==> src/rtl/display_pkg.sv <==
// rtl/display_pkg.sv - shared constants, FSM states and sizing helper for the bitmap text printer
package display_pkg;

    localparam int SIDE_WIDTH = 8;
    localparam int SQUARES    = 64;

    localparam logic [7:0] DOT     = 8'h2E;
    localparam logic [7:0] CROSS   = 8'h58;
    localparam logic [7:0] SPACE   = 8'h20;
    localparam logic [7:0] NEWLINE = 8'h0A;
    localparam logic [7:0] DIGIT0  = 8'h30;
    localparam logic [7:0] HEXA    = 8'h41;

    typedef enum logic [2:0] {
        ST_IDLE,
        ST_LABEL,
        ST_SQUARE,
        ST_SEP,
        ST_GAP,
        ST_EOL,
        ST_TRAIL,
        ST_DONE
    } state_e;

    // Each channel contributes 16 square/space bytes plus a gap, the gap of channel 0 is the newline.
    function automatic int bytes_per_print(input int channels, input int labels);
        return SIDE_WIDTH * (channels * 17 - 1 + 1 + 2 * labels) + 1;
    endfunction

endpackage

==> src/rtl/display_square_char.sv <==
// rtl/display_square_char.sv - maps one square value to its ASCII glyph
module display_square_char
    import display_pkg::*;
#(
    parameter int PIECE_WIDTH = 1
) (
    input  logic [PIECE_WIDTH-1:0] value_i,
    output logic [7:0]             char_o
);

    logic [3:0] nib;

    assign nib = 4'(value_i);

    always_comb begin
        char_o = DOT;
        if (value_i != '0) begin
            if (PIECE_WIDTH == 1) begin
                char_o = CROSS;
            end else if (nib < 4'd10) begin
                char_o = DIGIT0 + {4'd0, nib};
            end else begin
                char_o = HEXA + {4'd0, nib} - 8'd10;
            end
        end
    end

endmodule

==> src/rtl/display_bitmap_stream.sv <==
// rtl/display_bitmap_stream.sv - captures side-by-side 8x8 bitmaps and streams them as ASCII text
module display_bitmap_stream
    import display_pkg::*;
#(
    parameter int CHANNELS    = 2,
    parameter int PIECE_WIDTH = 1,
    parameter int LABELS      = 0,
    parameter int FLIP        = 0,
    parameter int SIM_PRINT   = 1
) (
    input  logic                                    clk,
    input  logic                                    reset,
    input  logic [CHANNELS*SQUARES*PIECE_WIDTH-1:0] bitmap,
    input  logic                                    bitmap_valid,
    output logic                                    bitmap_ready,
    output logic [7:0]                              char_out,
    output logic                                    char_valid,
    input  logic                                    char_ready,
    output logic                                    busy,
    output logic                                    display_done
);

    localparam int CW = (CHANNELS > 1) ? $clog2(CHANNELS) : 1;
    localparam int BW = CHANNELS * SQUARES * PIECE_WIDTH;
    localparam int IW = CW + 6;

    state_e          state_q, state_d;
    logic            lbl_q, lbl_d;
    logic [2:0]      row_q, row_d;
    logic [2:0]      col_q, col_d;
    logic [CW-1:0]   chan_q, chan_d;
    logic [BW-1:0]   buf_q, buf_d;
    logic [7:0]      char_q, char_d;
    logic            valid_q, valid_d;
    logic            ready_q, ready_d;
    logic            busy_q, busy_d;
    logic            done_q, done_d;

    logic            fire;
    logic [2:0]      rank_d, file_d;
    logic [IW-1:0]   sq_idx;
    logic [PIECE_WIDTH-1:0] sq_val;
    logic [7:0]      sq_char;

    assign fire = valid_q && char_ready;

    // row/col count printed order; the viewpoint decides which rank/file they address.
    always_comb begin
        state_d = state_q;
        lbl_d   = lbl_q;
        row_d   = row_q;
        col_d   = col_q;
        chan_d  = chan_q;
        buf_d   = buf_q;
        case (state_q)
            ST_IDLE: begin
                if (bitmap_valid) begin
                    buf_d   = bitmap;
                    row_d   = 3'd0;
                    col_d   = 3'd0;
                    chan_d  = '0;
                    lbl_d   = 1'b0;
                    state_d = (LABELS != 0) ? ST_LABEL : ST_SQUARE;
                end
            end
            ST_LABEL: begin
                if (fire) begin
                    if (!lbl_q) begin
                        lbl_d = 1'b1;
                    end else begin
                        lbl_d   = 1'b0;
                        state_d = ST_SQUARE;
                    end
                end
            end
            ST_SQUARE: begin
                if (fire) begin
                    state_d = ST_SEP;
                end
            end
            ST_SEP: begin
                if (fire) begin
                    if (col_q == 3'd7) begin
                        col_d = 3'd0;
                        if (int'(chan_q) < CHANNELS - 1) begin
                            chan_d  = chan_q + CW'(1);
                            state_d = ST_GAP;
                        end else begin
                            chan_d  = '0;
                            state_d = ST_EOL;
                        end
                    end else begin
                        col_d   = col_q + 3'd1;
                        state_d = ST_SQUARE;
                    end
                end
            end
            ST_GAP: begin
                if (fire) begin
                    state_d = ST_SQUARE;
                end
            end
            ST_EOL: begin
                if (fire) begin
                    if (row_q != 3'd7) begin
                        row_d   = row_q + 3'd1;
                        state_d = (LABELS != 0) ? ST_LABEL : ST_SQUARE;
                    end else begin
                        row_d   = 3'd0;
                        state_d = ST_TRAIL;
                    end
                end
            end
            ST_TRAIL: begin
                if (fire) begin
                    state_d = ST_DONE;
                end
            end
            ST_DONE: begin
                state_d = ST_IDLE;
            end
            default: begin
                state_d = ST_IDLE;
            end
        endcase
    end

    assign rank_d = (FLIP != 0) ? row_d : (3'd7 - row_d);
    assign file_d = (FLIP != 0) ? (3'd7 - col_d) : col_d;
    assign sq_idx = {chan_d, rank_d, file_d};
    assign sq_val = buf_d[int'(sq_idx) * PIECE_WIDTH +: PIECE_WIDTH];

    display_square_char #(
        .PIECE_WIDTH(PIECE_WIDTH)
    ) u_square_char (
        .value_i(sq_val),
        .char_o (sq_char)
    );

    // The byte for the next state is prepared alongside it so char_out is a plain register.
    always_comb begin
        char_d = 8'h00;
        case (state_d)
            ST_LABEL:         char_d = lbl_d ? SPACE : (DIGIT0 + 8'd1 + {5'd0, rank_d});
            ST_SQUARE:        char_d = sq_char;
            ST_SEP, ST_GAP:   char_d = SPACE;
            ST_EOL, ST_TRAIL: char_d = NEWLINE;
            default:          char_d = 8'h00;
        endcase
    end

    assign valid_d = (state_d != ST_IDLE) && (state_d != ST_DONE);
    assign ready_d = (state_d == ST_IDLE);
    assign busy_d  = (state_d != ST_IDLE);
    assign done_d  = (state_d == ST_DONE);

    always_ff @(posedge clk or posedge reset) begin
        if (reset) begin
            state_q <= ST_IDLE;
            lbl_q   <= 1'b0;
            row_q   <= 3'd0;
            col_q   <= 3'd0;
            chan_q  <= '0;
            buf_q   <= '0;
            char_q  <= 8'h00;
            valid_q <= 1'b0;
            ready_q <= 1'b1;
            busy_q  <= 1'b0;
            done_q  <= 1'b0;
        end else begin
            state_q <= state_d;
            lbl_q   <= lbl_d;
            row_q   <= row_d;
            col_q   <= col_d;
            chan_q  <= chan_d;
            buf_q   <= buf_d;
            char_q  <= char_d;
            valid_q <= valid_d;
            ready_q <= ready_d;
            busy_q  <= busy_d;
            done_q  <= done_d;
        end
    end

    assign bitmap_ready = ready_q;
    assign char_out     = char_q;
    assign char_valid   = valid_q;
    assign busy         = busy_q;
    assign display_done = done_q;

`ifndef SYNTHESIS
    if (SIM_PRINT != 0) begin : g_sim_print
        always @(posedge clk) begin
            if (!reset && valid_q && char_ready) begin
                $write("%c", char_q);
            end
        end
    end
`endif

endmodule

==> config.mk <==
export PLATFORM = asap7
export DESIGN_NAME = display_bitmap_stream
export DESIGN_NICKNAME = d
export VERILOG_FILES = /design/src/rtl/display_pkg.sv /design/src/rtl/display_square_char.sv /design/src/rtl/display_bitmap_stream.sv
export SDC_FILE = /design/constraint.sdc
export NUM_CORES = 1
export LEC_CHECK = 0
export BUFFER_PORTS_ARGS = -buffer_cell BUFx3_ASAP7_75t_R
export CAP_MARGIN = 20
export CORE_AREA = 1 1 20.7 20.9
export CORNER = BC
export CTS_CLUSTER_SIZE = 16
export DETAILED_ROUTE_END_ITERATION = 8
export DIE_AREA = 0 0 21.7 21.9
export HOLD_SLACK_MARGIN = 6.0
export PLACE_DENSITY_LB_ADDON = 0.08
export RECOVER_POWER = 50
export SYNTH_ARGS = -nofsm -noshare
export SYNTH_HDL_FRONTEND = slang
export SYNTH_HIERARCHICAL = 1
export SYNTH_MINIMUM_KEEP_SIZE = 0
export SYNTH_SLANG_ARGS = --single-unit
==> constraint.sdc <==
# times in ps, capacitances in fF
create_clock -name clk -period 460 [get_ports clk]
set_input_delay 92 -clock clk [delete_from_list [all_inputs] [get_ports clk]]
set_output_delay 92 -clock clk [all_outputs]
set_load 1 [all_outputs]
==> results of run 1 <==
final timing paths:
kind                                               to  cells after the start            startpoint  slack [ps]
max in group asynchronous        buf_q[103]$_DFF_PP0_                      3                 reset         240
min in group asynchronous              busy$_DFF_PP0_                      2                 reset          81
worst max register to register  char_out[5]$_DFF_PP0_                     14  state_q[2]$_DFF_PP0_          43
worst min-delay path              buf_q[88]$_DFF_PP0_                      2            bitmap[88]          41
worst min register to register    buf_q[30]$_DFF_PP0_                      2   buf_q[30]$_DFF_PP0_          51
worst max-delay path            char_out[5]$_DFF_PP0_                     14  state_q[2]$_DFF_PP0_          43
cell usage after synthesis:
library cell    n  share of area (%)
AND2x2         13               0.99
AND3x1         18                1.4
AND4x1          6               0.53
AO21x1        205                 16
AO221x1         3               0.38
AO22x1          1               0.11
AO31x2          2               0.41
AO32x1          6               0.61
AOI21x1         3               0.30
AOI221x1        1               0.18
AOI22x1         1               0.13
BUFx2          36                2.3
BUFx3          25                1.9
BUFx4f          2               0.20
BUFx6f          7               0.89
DFFASRHQNx1   151                 50
INVx1          31                1.2
INVx2           4               0.20
INVx3           1              0.063
NAND2x1         8               0.61
NAND2x2         1               0.13
NOR2x1        136                 10
OA211x2        60                6.1
OA21x2         13                1.2
OA22x2          1               0.13
OAI21x1         8               0.81
OR2x2           3               0.23
OR3x1          29                2.2
OR4x1           4               0.35
OR5x1           2               0.20
TIEHIx1         2              0.076
TIELOx1         1              0.038
XNOR2x2         3               0.42
XOR2x2          2               0.28
per-layer routing:
metal | track usage, % | vias to the layer above | wire length (um)
M7 | 0 | - | 0
M6 | 0 | 0 | 0
M5 | 2.03 | 0 | 80
M4 | 2.49 | 99 | 202
M3 | 14.9 | 385 | 1430
M2 | 19.5 | 4797 | 1380
M1 | - | 3121 | -
area by class of cell:
type | instances | area (um2)
well taps | 146 | 4.26
tie cells | 154 | 6.74
flip-flops and latches | 151 | 57.2
inverters | 36 | 1.65
clock buffers | 28 | 5.26
repair buffers | 172 | 15.4
multi-input cells | 529 | 50.1
fillers | 1966 | 246
clock inverters | 4 | 0.321
flip-flops by register name, indices dropped and copies added, names as in the netlist:
register	count
bitmap_ready	1
buf_q	128
busy	1
chan_q	1
char_out	8
char_valid	1
col_q	3
display_done	1
lbl_q	1
row_q	3
state_q	3
cells by family (layout without fill, tap and decap cells):
kind of cell              after synthesis  count (layout)  share of synthesized area (%)
and+or+nand+nor                       220             220                           16.9
DFF                                   151             151                           49.7
other                                   3             154                          0.114
xor gates and xnor gates                5               5                          0.696
buffers and inverters                 106             240                           6.71
AOI/OAI and AO/OA                     304             304                           25.8
layout by cell type, fill, tap and decap left out, types with 2 or more instances in the layout:
cell type	Yosys	routed
OR2x2	3	3
DFFASRHQNx1	151	151
INVx3	1	3
BUFx10	0	16
INVx4	0	2
TIEHIx1	2	152
INVx2	4	3
OAI21x1	8	8
AOI21x1	3	3
XNOR2x2	3	3
TIELOx1	1	2
OR3x1	29	29
OA21x2	13	13
BUFx3	25	158
BUFx2	36	8
INVx1	31	32
AND3x1	18	18
OR4x1	4	4
NAND2x1	8	8
BUFx12	0	3
AND2x2	13	13
XOR2x2	2	2
NOR2x1	136	136
AO32x1	6	6
OA211x2	60	60
AO31x2	2	2
OR5x1	2	2
AO21x1	205	204
AND4x1	6	6
AO221x1	3	3
BUFx6f	7	8
BUFx8	0	6
report_power, final:
| group | switching, uW | internal (uW) |
|---|---|---|
| combinational | 727 | 787 |
| clock | 194 | 317 |
| sequential | 118 | 871 |
through the flow:
| step | hold WS (ps) | power (uW) | utilization, % | instances |
|---|---|---|---|---|
| floorplan | 48.6 | 2340 | - | 940 |
| global placement | 50.1 | 2520 | 35.0 | 1187 |
| detailed placement | 50.4 | 2520 | 35.1 | 1188 |
| CTS | 37.2 | 3040 | 36.5 | 1220 |
| global route | 36.5 | 3130 | 36.4 | 1220 |
| finish | 40.5 | 3010 | 36.4 | 1220 |
==> metrics.md, run 1 <==
| Metric | Value |
|---|---|
| Row cnt | 73 |
| Mean Syn Cell Area | 0.146 um2 |
| Sinks on Clock Net | between 150 and 200 |
| Syn-to-layout area delta | 22.4% |
| Vias per inst | 6.89 |
| Worst EP arrival | between 400 and 500 ps |
| WL per Instance | 2.53 um |
| Total die area | between 400 and 500 um2 |
| Rel. slew slack | about a quarter |
| Static Leak | 0.0711 uW |
| Min Tclk post-route | approximately 420 ps |
| Hold buffer count at cts | 0 |
| Starting density of the core | 29.7% |
| Worst setup SP type | flop |
| Cell Area, Placed | around 140 um2 |
| Hpwl dp | 2280 um |
| Drc violations | 0 |
| Max Freq | 2.40 GHz |
| Worst skew pair latency | about 64 ps |
| Worst slew pin tran | 240 ps |
| Final setup viols | 0 |
| Max VDD drop | about 4600 uV |
| Die width | 21.7 um |
| Share of cells above drive strength 1 | between 20% and 30% |
| Initial DRC count | 206 |
| Pwr dens | between 20000 and 25000 nW/um2 |
| Post-DRT Antenna Nets | 0 |
| CP Max Fanout | 42 |
| I/O Pins | around 140 |
| Warnings, synthesis | 33 |
| Core area | 387 um2 |
| Critical Path RT | between 500 and 600 ps |
| Die Ht | 21.9 um |
| Pre-antenna DRT Iters | 4 |
| Worst setup EP type | flop |
| Global-route wire length before repair | around 4600 um |
| Top Family by Delay on Critical Path | compound AO/OA/AOI/OAI gates |
| Port Buf Inserts | about 140 |
| Number of buffers created by CTS | 17 |
| CTS H-Tree Depth | 4 |
| Worst path bufs/invs | 2 |
| Post CTS Setup Buffer Count | 0 |
| Final WL | approximately 3100 um |
| Fin crit share | around nine tenths |
| Pre-CTS WS | roughly 36 ps |
| Final hold viol count | 0 |
| Sequential area share after synthesis | between 40% and 50% |
| Number of distinct library cells after synthesis | 34 |
| Max cap viols | 0 |
| Remaining global-route overflow | 0 |
| Min-Delay Path Class | primary input to flop |
| Setup TNS | 0 ps |
| Crit path largest cell delay | just over 70 ps |
| Root Driver | BUFx4 |
| RSZ-0062 raised after global routing | false |
| Final net count | between 1000 and 1500 |
| Max Root-Sink Buffers | 2 |
| Max stage delay cell, worst path | DFFASRHQNx1 |
| Status | completed |
| Total GRT Usage | between 7 and 8% |
| Vias | 8402 |
| Vias in the first global route | ~7600 |
| Flops & latches, synth | around 150 |
| Setup CP Type | flop to flop |
| Final Instance Area | 141 um2 |
| Worst-path clk slew | roughly 14 ps |
| Routability Congestion | ~0.56 |
| Critical path, cell by cell | AND4x1 > AO31x2 > OR2x2 > NAND2x2 > BUFx6f > OA211x2 > OAI21x1 > OA21x2 > AND4x1 > AOI221x1 > AO31x2 > INVx3 > OA21x2 > AO221x1 |
| CTS tree | built |
| Fin Clk Skew | between 4 and 5 ps |
| Max Transition Viols Final | 0 |
| Synth Cell Area | about 120 um2 |
| Syn Inst Count | just under 800 |
| Final WS setup | 43.1 ps |
| Post-CTS sizing | 0 |
| Largest net degree at the start of global routing | 43 |
| Diodes inserted | 0 |
Note: power is estimated with default switching activity, not from simulation.
==> run 2: changes to the inputs <==
Settings changed: CTS_BUF_LIST set to BUFx8_ASAP7_75t_R.
==> metrics.md, run 2 (same netlist as run 1, synthesis figures left out) <==
| Metric | Value |
|---|---|
| Worst reg2reg path depth | 14 (unchanged) |
| Fin Clk Skew | 4.15 ps (-0.478 ps) |
| Commonest cells after routing, fill and taps aside | 204 x AO21x1, 158 x BUFx3, 152 x TIEHIx1 |
| Most common cell after layout, fill and taps aside | AO21x1 |
| Pre-antenna DRT Iters | 4 (unchanged) |
| Vias per inst | 6.89 (about the same) |
| Number of buffers created by CTS | 17 (unchanged) |
| Final net count | 1193 (unchanged) |
| Final WL | 3090 um (about the same) |
| Post CTS Setup Buffer Count | 0 (unchanged) |
| Rel. slew slack | 25.3% (+0.45 points) |
| WL per Instance | 2.54 um (about the same) |
| Pwr dens | 20900 nW/um2 (-2.4%) |
| Starting density of the core | 29.7% (unchanged) |
| Post-DRT Antenna Nets | 0 (unchanged) |
| Worst-path clk slew | 13 ps (about the same) |
| Status | completed |
| Port Buf Inserts | 143 (unchanged) |
| Sinks on Clock Net | 151 (unchanged) |
| Critical Path RT | 494 ps (-14 ps) |
| Root Driver | BUFx8 |
| Initial DRC count | 232 (+13%) |
| Min Tclk post-route | 415 ps (-1.56 ps) |
| Total die area | 475 um2 (unchanged) |
| Remaining global-route overflow | 0 (unchanged) |
| Worst Setup SP | state_q[2]$_DFF_PP0_ |
| Critical R2R Capture | char_out[5]$_DFF_PP0_ |
| CP Max Fanout | 42 (unchanged) |
| Core area | 387 um2 (unchanged) |
| Max VDD drop | 3880 uV (-15%) |
| RSZ-0062 raised after global routing | false |
| Vias in the first global route | 7632 (-0.20%) |
| Worst EP arrival | 449 ps (-15 ps) |
| Die Ht | 21.9 um (unchanged) |
| Die width | 21.7 um (unchanged) |
| Max Transition Viols Final | 0 (unchanged) |
| Final setup viols | 0 (unchanged) |
| Min-Delay Path Class | flop to flop |
| CTS H-Tree Depth | 4 (unchanged) |
| Diodes inserted | 0 (unchanged) |
| Max reg flops | 128 (unchanged) |
| Top reg by flops | buf_q |
| Crit path capture | char_out[5]$_DFF_PP0_ |
| Max Freq | 2.41 GHz (+0.38%) |
| CTS tree | built |
| Worst r2r src | state_q[2]$_DFF_PP0_ |
| Final hold slack | 50.9 ps (+10.4 ps) |
| Pre-CTS WS | 35.7 ps (unchanged) |
| Largest net degree at the start of global routing | 43 (unchanged) |
| R2R setup slack | 45 ps (+2 ps) |
| Final hold viol count | 0 (unchanged) |
| Fin crit share | 90.3% (-0.34 points) |
| Final WS setup | 44.6 ps (+1.56 ps) |
| Global-route wire length before repair | 4620 um (about the same) |
| Row cnt | 73 (unchanged) |
| Post-CTS sizing | 0 (unchanged) |
| WHS Path Cells | 2 (unchanged) |
| Max cap viols | 0 (unchanged) |
| Worst setup EP type | flop |
| Hold buffer count at cts | 0 (unchanged) |
| Setup TNS | 0 ps (unchanged) |
| Hpwl dp | 2280 um (unchanged) |
| I/O Pins | 144 (unchanged) |
| Max Root-Sink Buffers | 2 (unchanged) |
| Syn-to-layout area delta | 21.6% |
| Worst setup SP type | flop |
| Vias | 8401 (-0.012%) |
| Setup CP Type | flop to flop |
| Total GRT Usage | 7.91% (about the same) |
| Share of cells above drive strength 1 | 28.4% (-0.19 points) |
| Routability Congestion | 0.560 (unchanged) |
| Worst slew pin tran | 239 ps (-1.43 ps) |
| Util after Layout | 36.1% (-0.25 points) |
| Worst skew pair latency | 50 ps (-14 ps) |
| Static Leak | 0.0698 uW (-1.8%) |
| Drc violations | 0 (unchanged) |
run 2: where the power goes:
part,internal [uW],total (uW),leakage [uW],switching (uW)
sequential,870,989,0.0181,118
combinational,787,1510,0.0479,728
clock,232,419,0.00386,187
total,1890,2920,0.0698,1030
run 2: worst max-delay path: stages, from the launching register on:
cell         delay, ps
DFFASRHQNx1         73
AND4x1              50
AO31x2              33
OR2x2               22
NAND2x2              8
BUFx6f              17
OA211x2             36
OAI21x1             10
OA21x2              16
AND4x1              27
AOI221x1            16
AO31x2              23
INVx3                7
OA21x2              15
AO221x1             20
run 2: routing by layer:
layer / global-route usage (%) / part of all wire, % / wire, um / vias up
M4: 2.46 / 6.3 / 196 / 97
M3: 14.9 / 46 / 1430 / 375
M7: 0 / 0 / 0 / -
M5: 2.03 / 2.6 / 80 / 0
M6: 0 / 0 / 0 / 0
M1: - / - / - / 3121
M2: 19.5 / 45 / 1380 / 4808
run 2: how the worst min path moves through the flow:
stage | slack (ps) | start | endpoint
2_1_floorplan | 49 | buf_q[100]$_DFF_PP0_ | buf_q[100]$_DFF_PP0_
3_3_place_gp | 50 | buf_q[30]$_DFF_PP0_ | buf_q[30]$_DFF_PP0_
3_5_place_dp | 50 | buf_q[43]$_DFF_PP0_ | buf_q[43]$_DFF_PP0_
4_1_cts | 51 | buf_q[43]$_DFF_PP0_ | buf_q[43]$_DFF_PP0_
5_1_grt | 52 | buf_q[109]$_DFF_PP0_ | buf_q[109]$_DFF_PP0_
6_report | 51 | buf_q[30]$_DFF_PP0_ | buf_q[30]$_DFF_PP0_
run 2: final cells by class:
cell class | instances | area [um2]
fill | 1964 | 247
timing repair buffer | 172 | 15.4
sequential | 151 | 57.2
inverter | 36 | 1.65
clock inverter | 9 | 0.583
multi-input combinational | 529 | 50.1
tie | 154 | 6.74
tap | 146 | 4.26
clock buffer | 23 | 4.02
run 2: metrics by stage:
step / cell area [um2] / total power (uW) / std cells
global placement: 136 / 2520 / 1187
finish: 140 / 2920 / 1220
detailed placement: 136 / 2520 / 1188
CTS: 141 / 2940 / 1220
floorplan: 122 / 2340 / 940
global route: 140 / 3030 / 1220
==> run 3: changes to the inputs <==
Settings changed: CORE_AREA 1 1 20.7 20.9 to 1 1 16.8 17, CTS_CLUSTER_DIAMETER set to 10, DIE_AREA 0 0 21.7 21.9 to 0 0 17.8 18.
==> metrics.md, run 3 (same netlist as run 1, synthesis figures left out) <==
| Metric | Value |
|---|---|
| Status | completed |
| Largest net degree at the start of global routing | 66 (+53%) |
| Global-route wire length before repair | 4000 um (-13%) |
| Max reg flops | 128 (unchanged) |
| Pre-antenna DRT Iters | 3 (-1) |
| Hpwl dp | 1830 um (-20%) |
| Total length of routed M4 wires | 231 um (+18%) |
| Final WL | 2600 um (-16%) |
| Sinks on Clock Net | 151 (unchanged) |
| Switching pwr | 1030 uW (-0.77%) |
| Seq pwr share | 34.3% (+0.5 points) |
| Internal Power | 1870 uW (-1.2%) |
| Critical Path RT | 493 ps (about the same) |
| Worst skew pair latency | 50 ps (about the same) |
| Final WS setup | 21.8 ps (-22.8 ps) |
| Static Leak | 0.0694 uW (-0.60%) |
| Die Ht | 18 um (-18%) |
| Fin crit share | 95.3% (+5.0 points) |
| Hold buffer count at cts | 0 (unchanged) |
| Min-Delay Path Class | flop to flop |
| WL per Instance | 2.19 um (-14%) |
| Core area | 247 um2 (-36%) |
| Worst setup EP type | flop |
| Clock share of power | 14.0% (-0.4 points) |
| R2R setup slack | 22 ps (-23 ps) |
| Post CTS Setup Buffer Count | 0 (unchanged) |
| Fillers | 1375 (-30%) |
| Vias | 8384 (-0.20%) |
| Max cap viols | 0 (unchanged) |
| Remaining global-route overflow | 0 (unchanged) |
| RSZ-0062 raised after global routing | false |
| Die width | 17.8 um (-18%) |
| CP Max Fanout | 64 (+52%) |
| Row cnt | 58 (-21%) |
| Sequential cell area | 57.2 um2 (unchanged) |
| Final hold viol count | 0 (unchanged) |
| Routability Congestion | 0.565 (+0.84%) |
| Top reg by flops | buf_q |
| Layout Cells excl Fill | 1184 (-3.0%) |
| Number of buffers created by CTS | 17 (unchanged) |
| Comb pwr share | 51.7% (about the same) |
| Vias in the first global route | 7560 (-0.94%) |
| Port Buf Inserts | 143 (unchanged) |
| Worst-path clk slew | 13 ps (about the same) |
| Setup TNS | 0 ps (unchanged) |
| M2 WL | 1050 um (-24%) |
| Starting density of the core | 46.6% (+17 points) |
| Total die area | 320 um2 (-33%) |
| Rel. slew slack | 16.6% (-8.7 points) |
| Multi-input gate area | 50.1 um2 (about the same) |
| WL M3 | 1230 um (-14%) |
| Max Freq | 2.28 GHz (-5.2%) |
| Syn-to-layout area delta | 20.3% |
| Max Root-Sink Buffers | 2 (unchanged) |
| CTS H-Tree Depth | 4 (unchanged) |
| Pre-CTS WS | 34.0 ps (-1.77 ps) |
| Max VDD drop | 6060 uV (+56%) |
| CTS tree | built |
| Worst setup SP type | flop |
| Initial DRC count | 208 (-10%) |
| Most common cell after layout, fill and taps aside | AO21x1 |
| Total GRT Usage | 9.76% (+1.8 points) |
| DP Cell Count | 1152 (-3.0%) |
| Critical path, cell by cell | AND4x2 > AO31x2 > OR2x2 > BUFx6f > AO21x1 > OA211x2 > OR3x1 > AND4x1 > OR4x1 > AO21x1 > AO31x2 > INVx3 > OA21x2 > AO221x1 |
| Fin Clk Skew | 5.17 ps (+1.01 ps) |
| Commonest cells after routing, fill and taps aside | 204 x AO21x1, 154 x BUFx3, 152 x TIEHIx1 |
| Switching power share of the total | 35.5% (+0.10 points) |
| Setup CP Type | flop to flop |
| Vias per inst | 7.08 (+2.8%) |
| Util after Layout | 56.1% (+20 points) |
| Pwr dens | 20900 nW/um2 (about the same) |
| Min Tclk post-route | 438 ps (+22.8 ps) |
| Root Driver | BUFx8 |
| Final setup viols | 0 (unchanged) |
| Post-DRT Antenna Nets | 0 (unchanged) |
| Max Transition Viols Final | 0 (unchanged) |
| Worst EP arrival | 472 ps (+23 ps) |
| Worst slew pin tran | 267 ps (+27.9 ps) |
| Post-CTS sizing | 0 (unchanged) |
| Share of cells above drive strength 1 | 28.2% (-0.21 points) |
| Crit path largest cell delay | 72 ps (about the same) |
| Diodes inserted | 0 (unchanged) |
| Drc violations | 0 (unchanged) |
| Final Instance Area | 139 um2 (-1.0%) |
| Cell Area, Placed | 134 um2 (-1.2%) |
| Max stage delay cell, worst path | DFFASRHQNx1 |
| Final net count | 1187 (-0.50%) |
| I/O Pins | 144 (unchanged) |
==> run 3: cell types whose count changed in the layout (fill, tap and decap cells not counted) <==
cell and delta:
INVx5 +3, BUFx2 -3, BUFx6f +1, INVx1 -1, INVx4 +1, INVx3 +2
BUFx8 -3, AND4x1 -1, INVx2 -2, BUFx3 -4, AND4x2 +1
==> run 3: worst max-delay path: cells and delay by family, from the launching register on <==
kind	cells	cell delay (ps)
buffers and inverters	2	26
AO/OA/AOI/OAI	7	153
flip-flops	1	72
AND/OR/NAND/NOR	5	113
==> run 3: area by class of cell <==
type	count	share of cell area (%)
Tap cell	116	2.44
Multi-Input combinational cell	529	36.2
Sequential cell	151	41.3
Timing Repair Buffer	166	10.8
Tie cell	154	4.86
Clock buffer	20	2.52
Clock inverter	12	0.684
Inverter	36	1.20
==> run 3: per-stage QoR <==
step / hold WS, ps / power, uW
3_5_place_dp: 50.6 / 2480
3_3_place_gp: 50.4 / 2480
5_1_grt: 51.9 / 2980
6_report: 51.2 / 2890
4_1_cts: 51.0 / 2890
2_1_floorplan: 48.6 / 2340
==> run 3: layer usage <==
metal	part of all wire, %	global-route usage, %
M2	40	24.4
M3	47	18.1
M4	8.9	3.08
M5	3.3	2.61
M6	0	0
M7	0	0
==> run 3: power by group through the flow <==
| stage | logic (uW) | clock network [uW] | registers, uW |
|---|---|---|---|
| floorplan | 1350 | 0 | 989 |
| global placement | 1480 | 0 | 1000 |
| detailed placement | 1480 | 0 | 1000 |
| CTS | 1490 | 409 | 992 |
| global route | 1550 | 423 | 1000 |
| finish | 1490 | 406 | 992 |
==> run 3: final timing paths <==
path	start	end	cells past startpoint
worst min-delay path	buf_q[48]$_DFF_PP0_	buf_q[48]$_DFF_PP0_	2
min in group asynchronous	reset	buf_q[119]$_DFF_PP0_	2
worst max-delay path	state_q[2]$_DFF_PP0_	char_out[5]$_DFF_PP0_	14
worst max register to register	state_q[2]$_DFF_PP0_	char_out[5]$_DFF_PP0_	14
max in group asynchronous	reset	buf_q[25]$_DFF_PP0_	3
worst min register to register	buf_q[48]$_DFF_PP0_	buf_q[48]$_DFF_PP0_	2
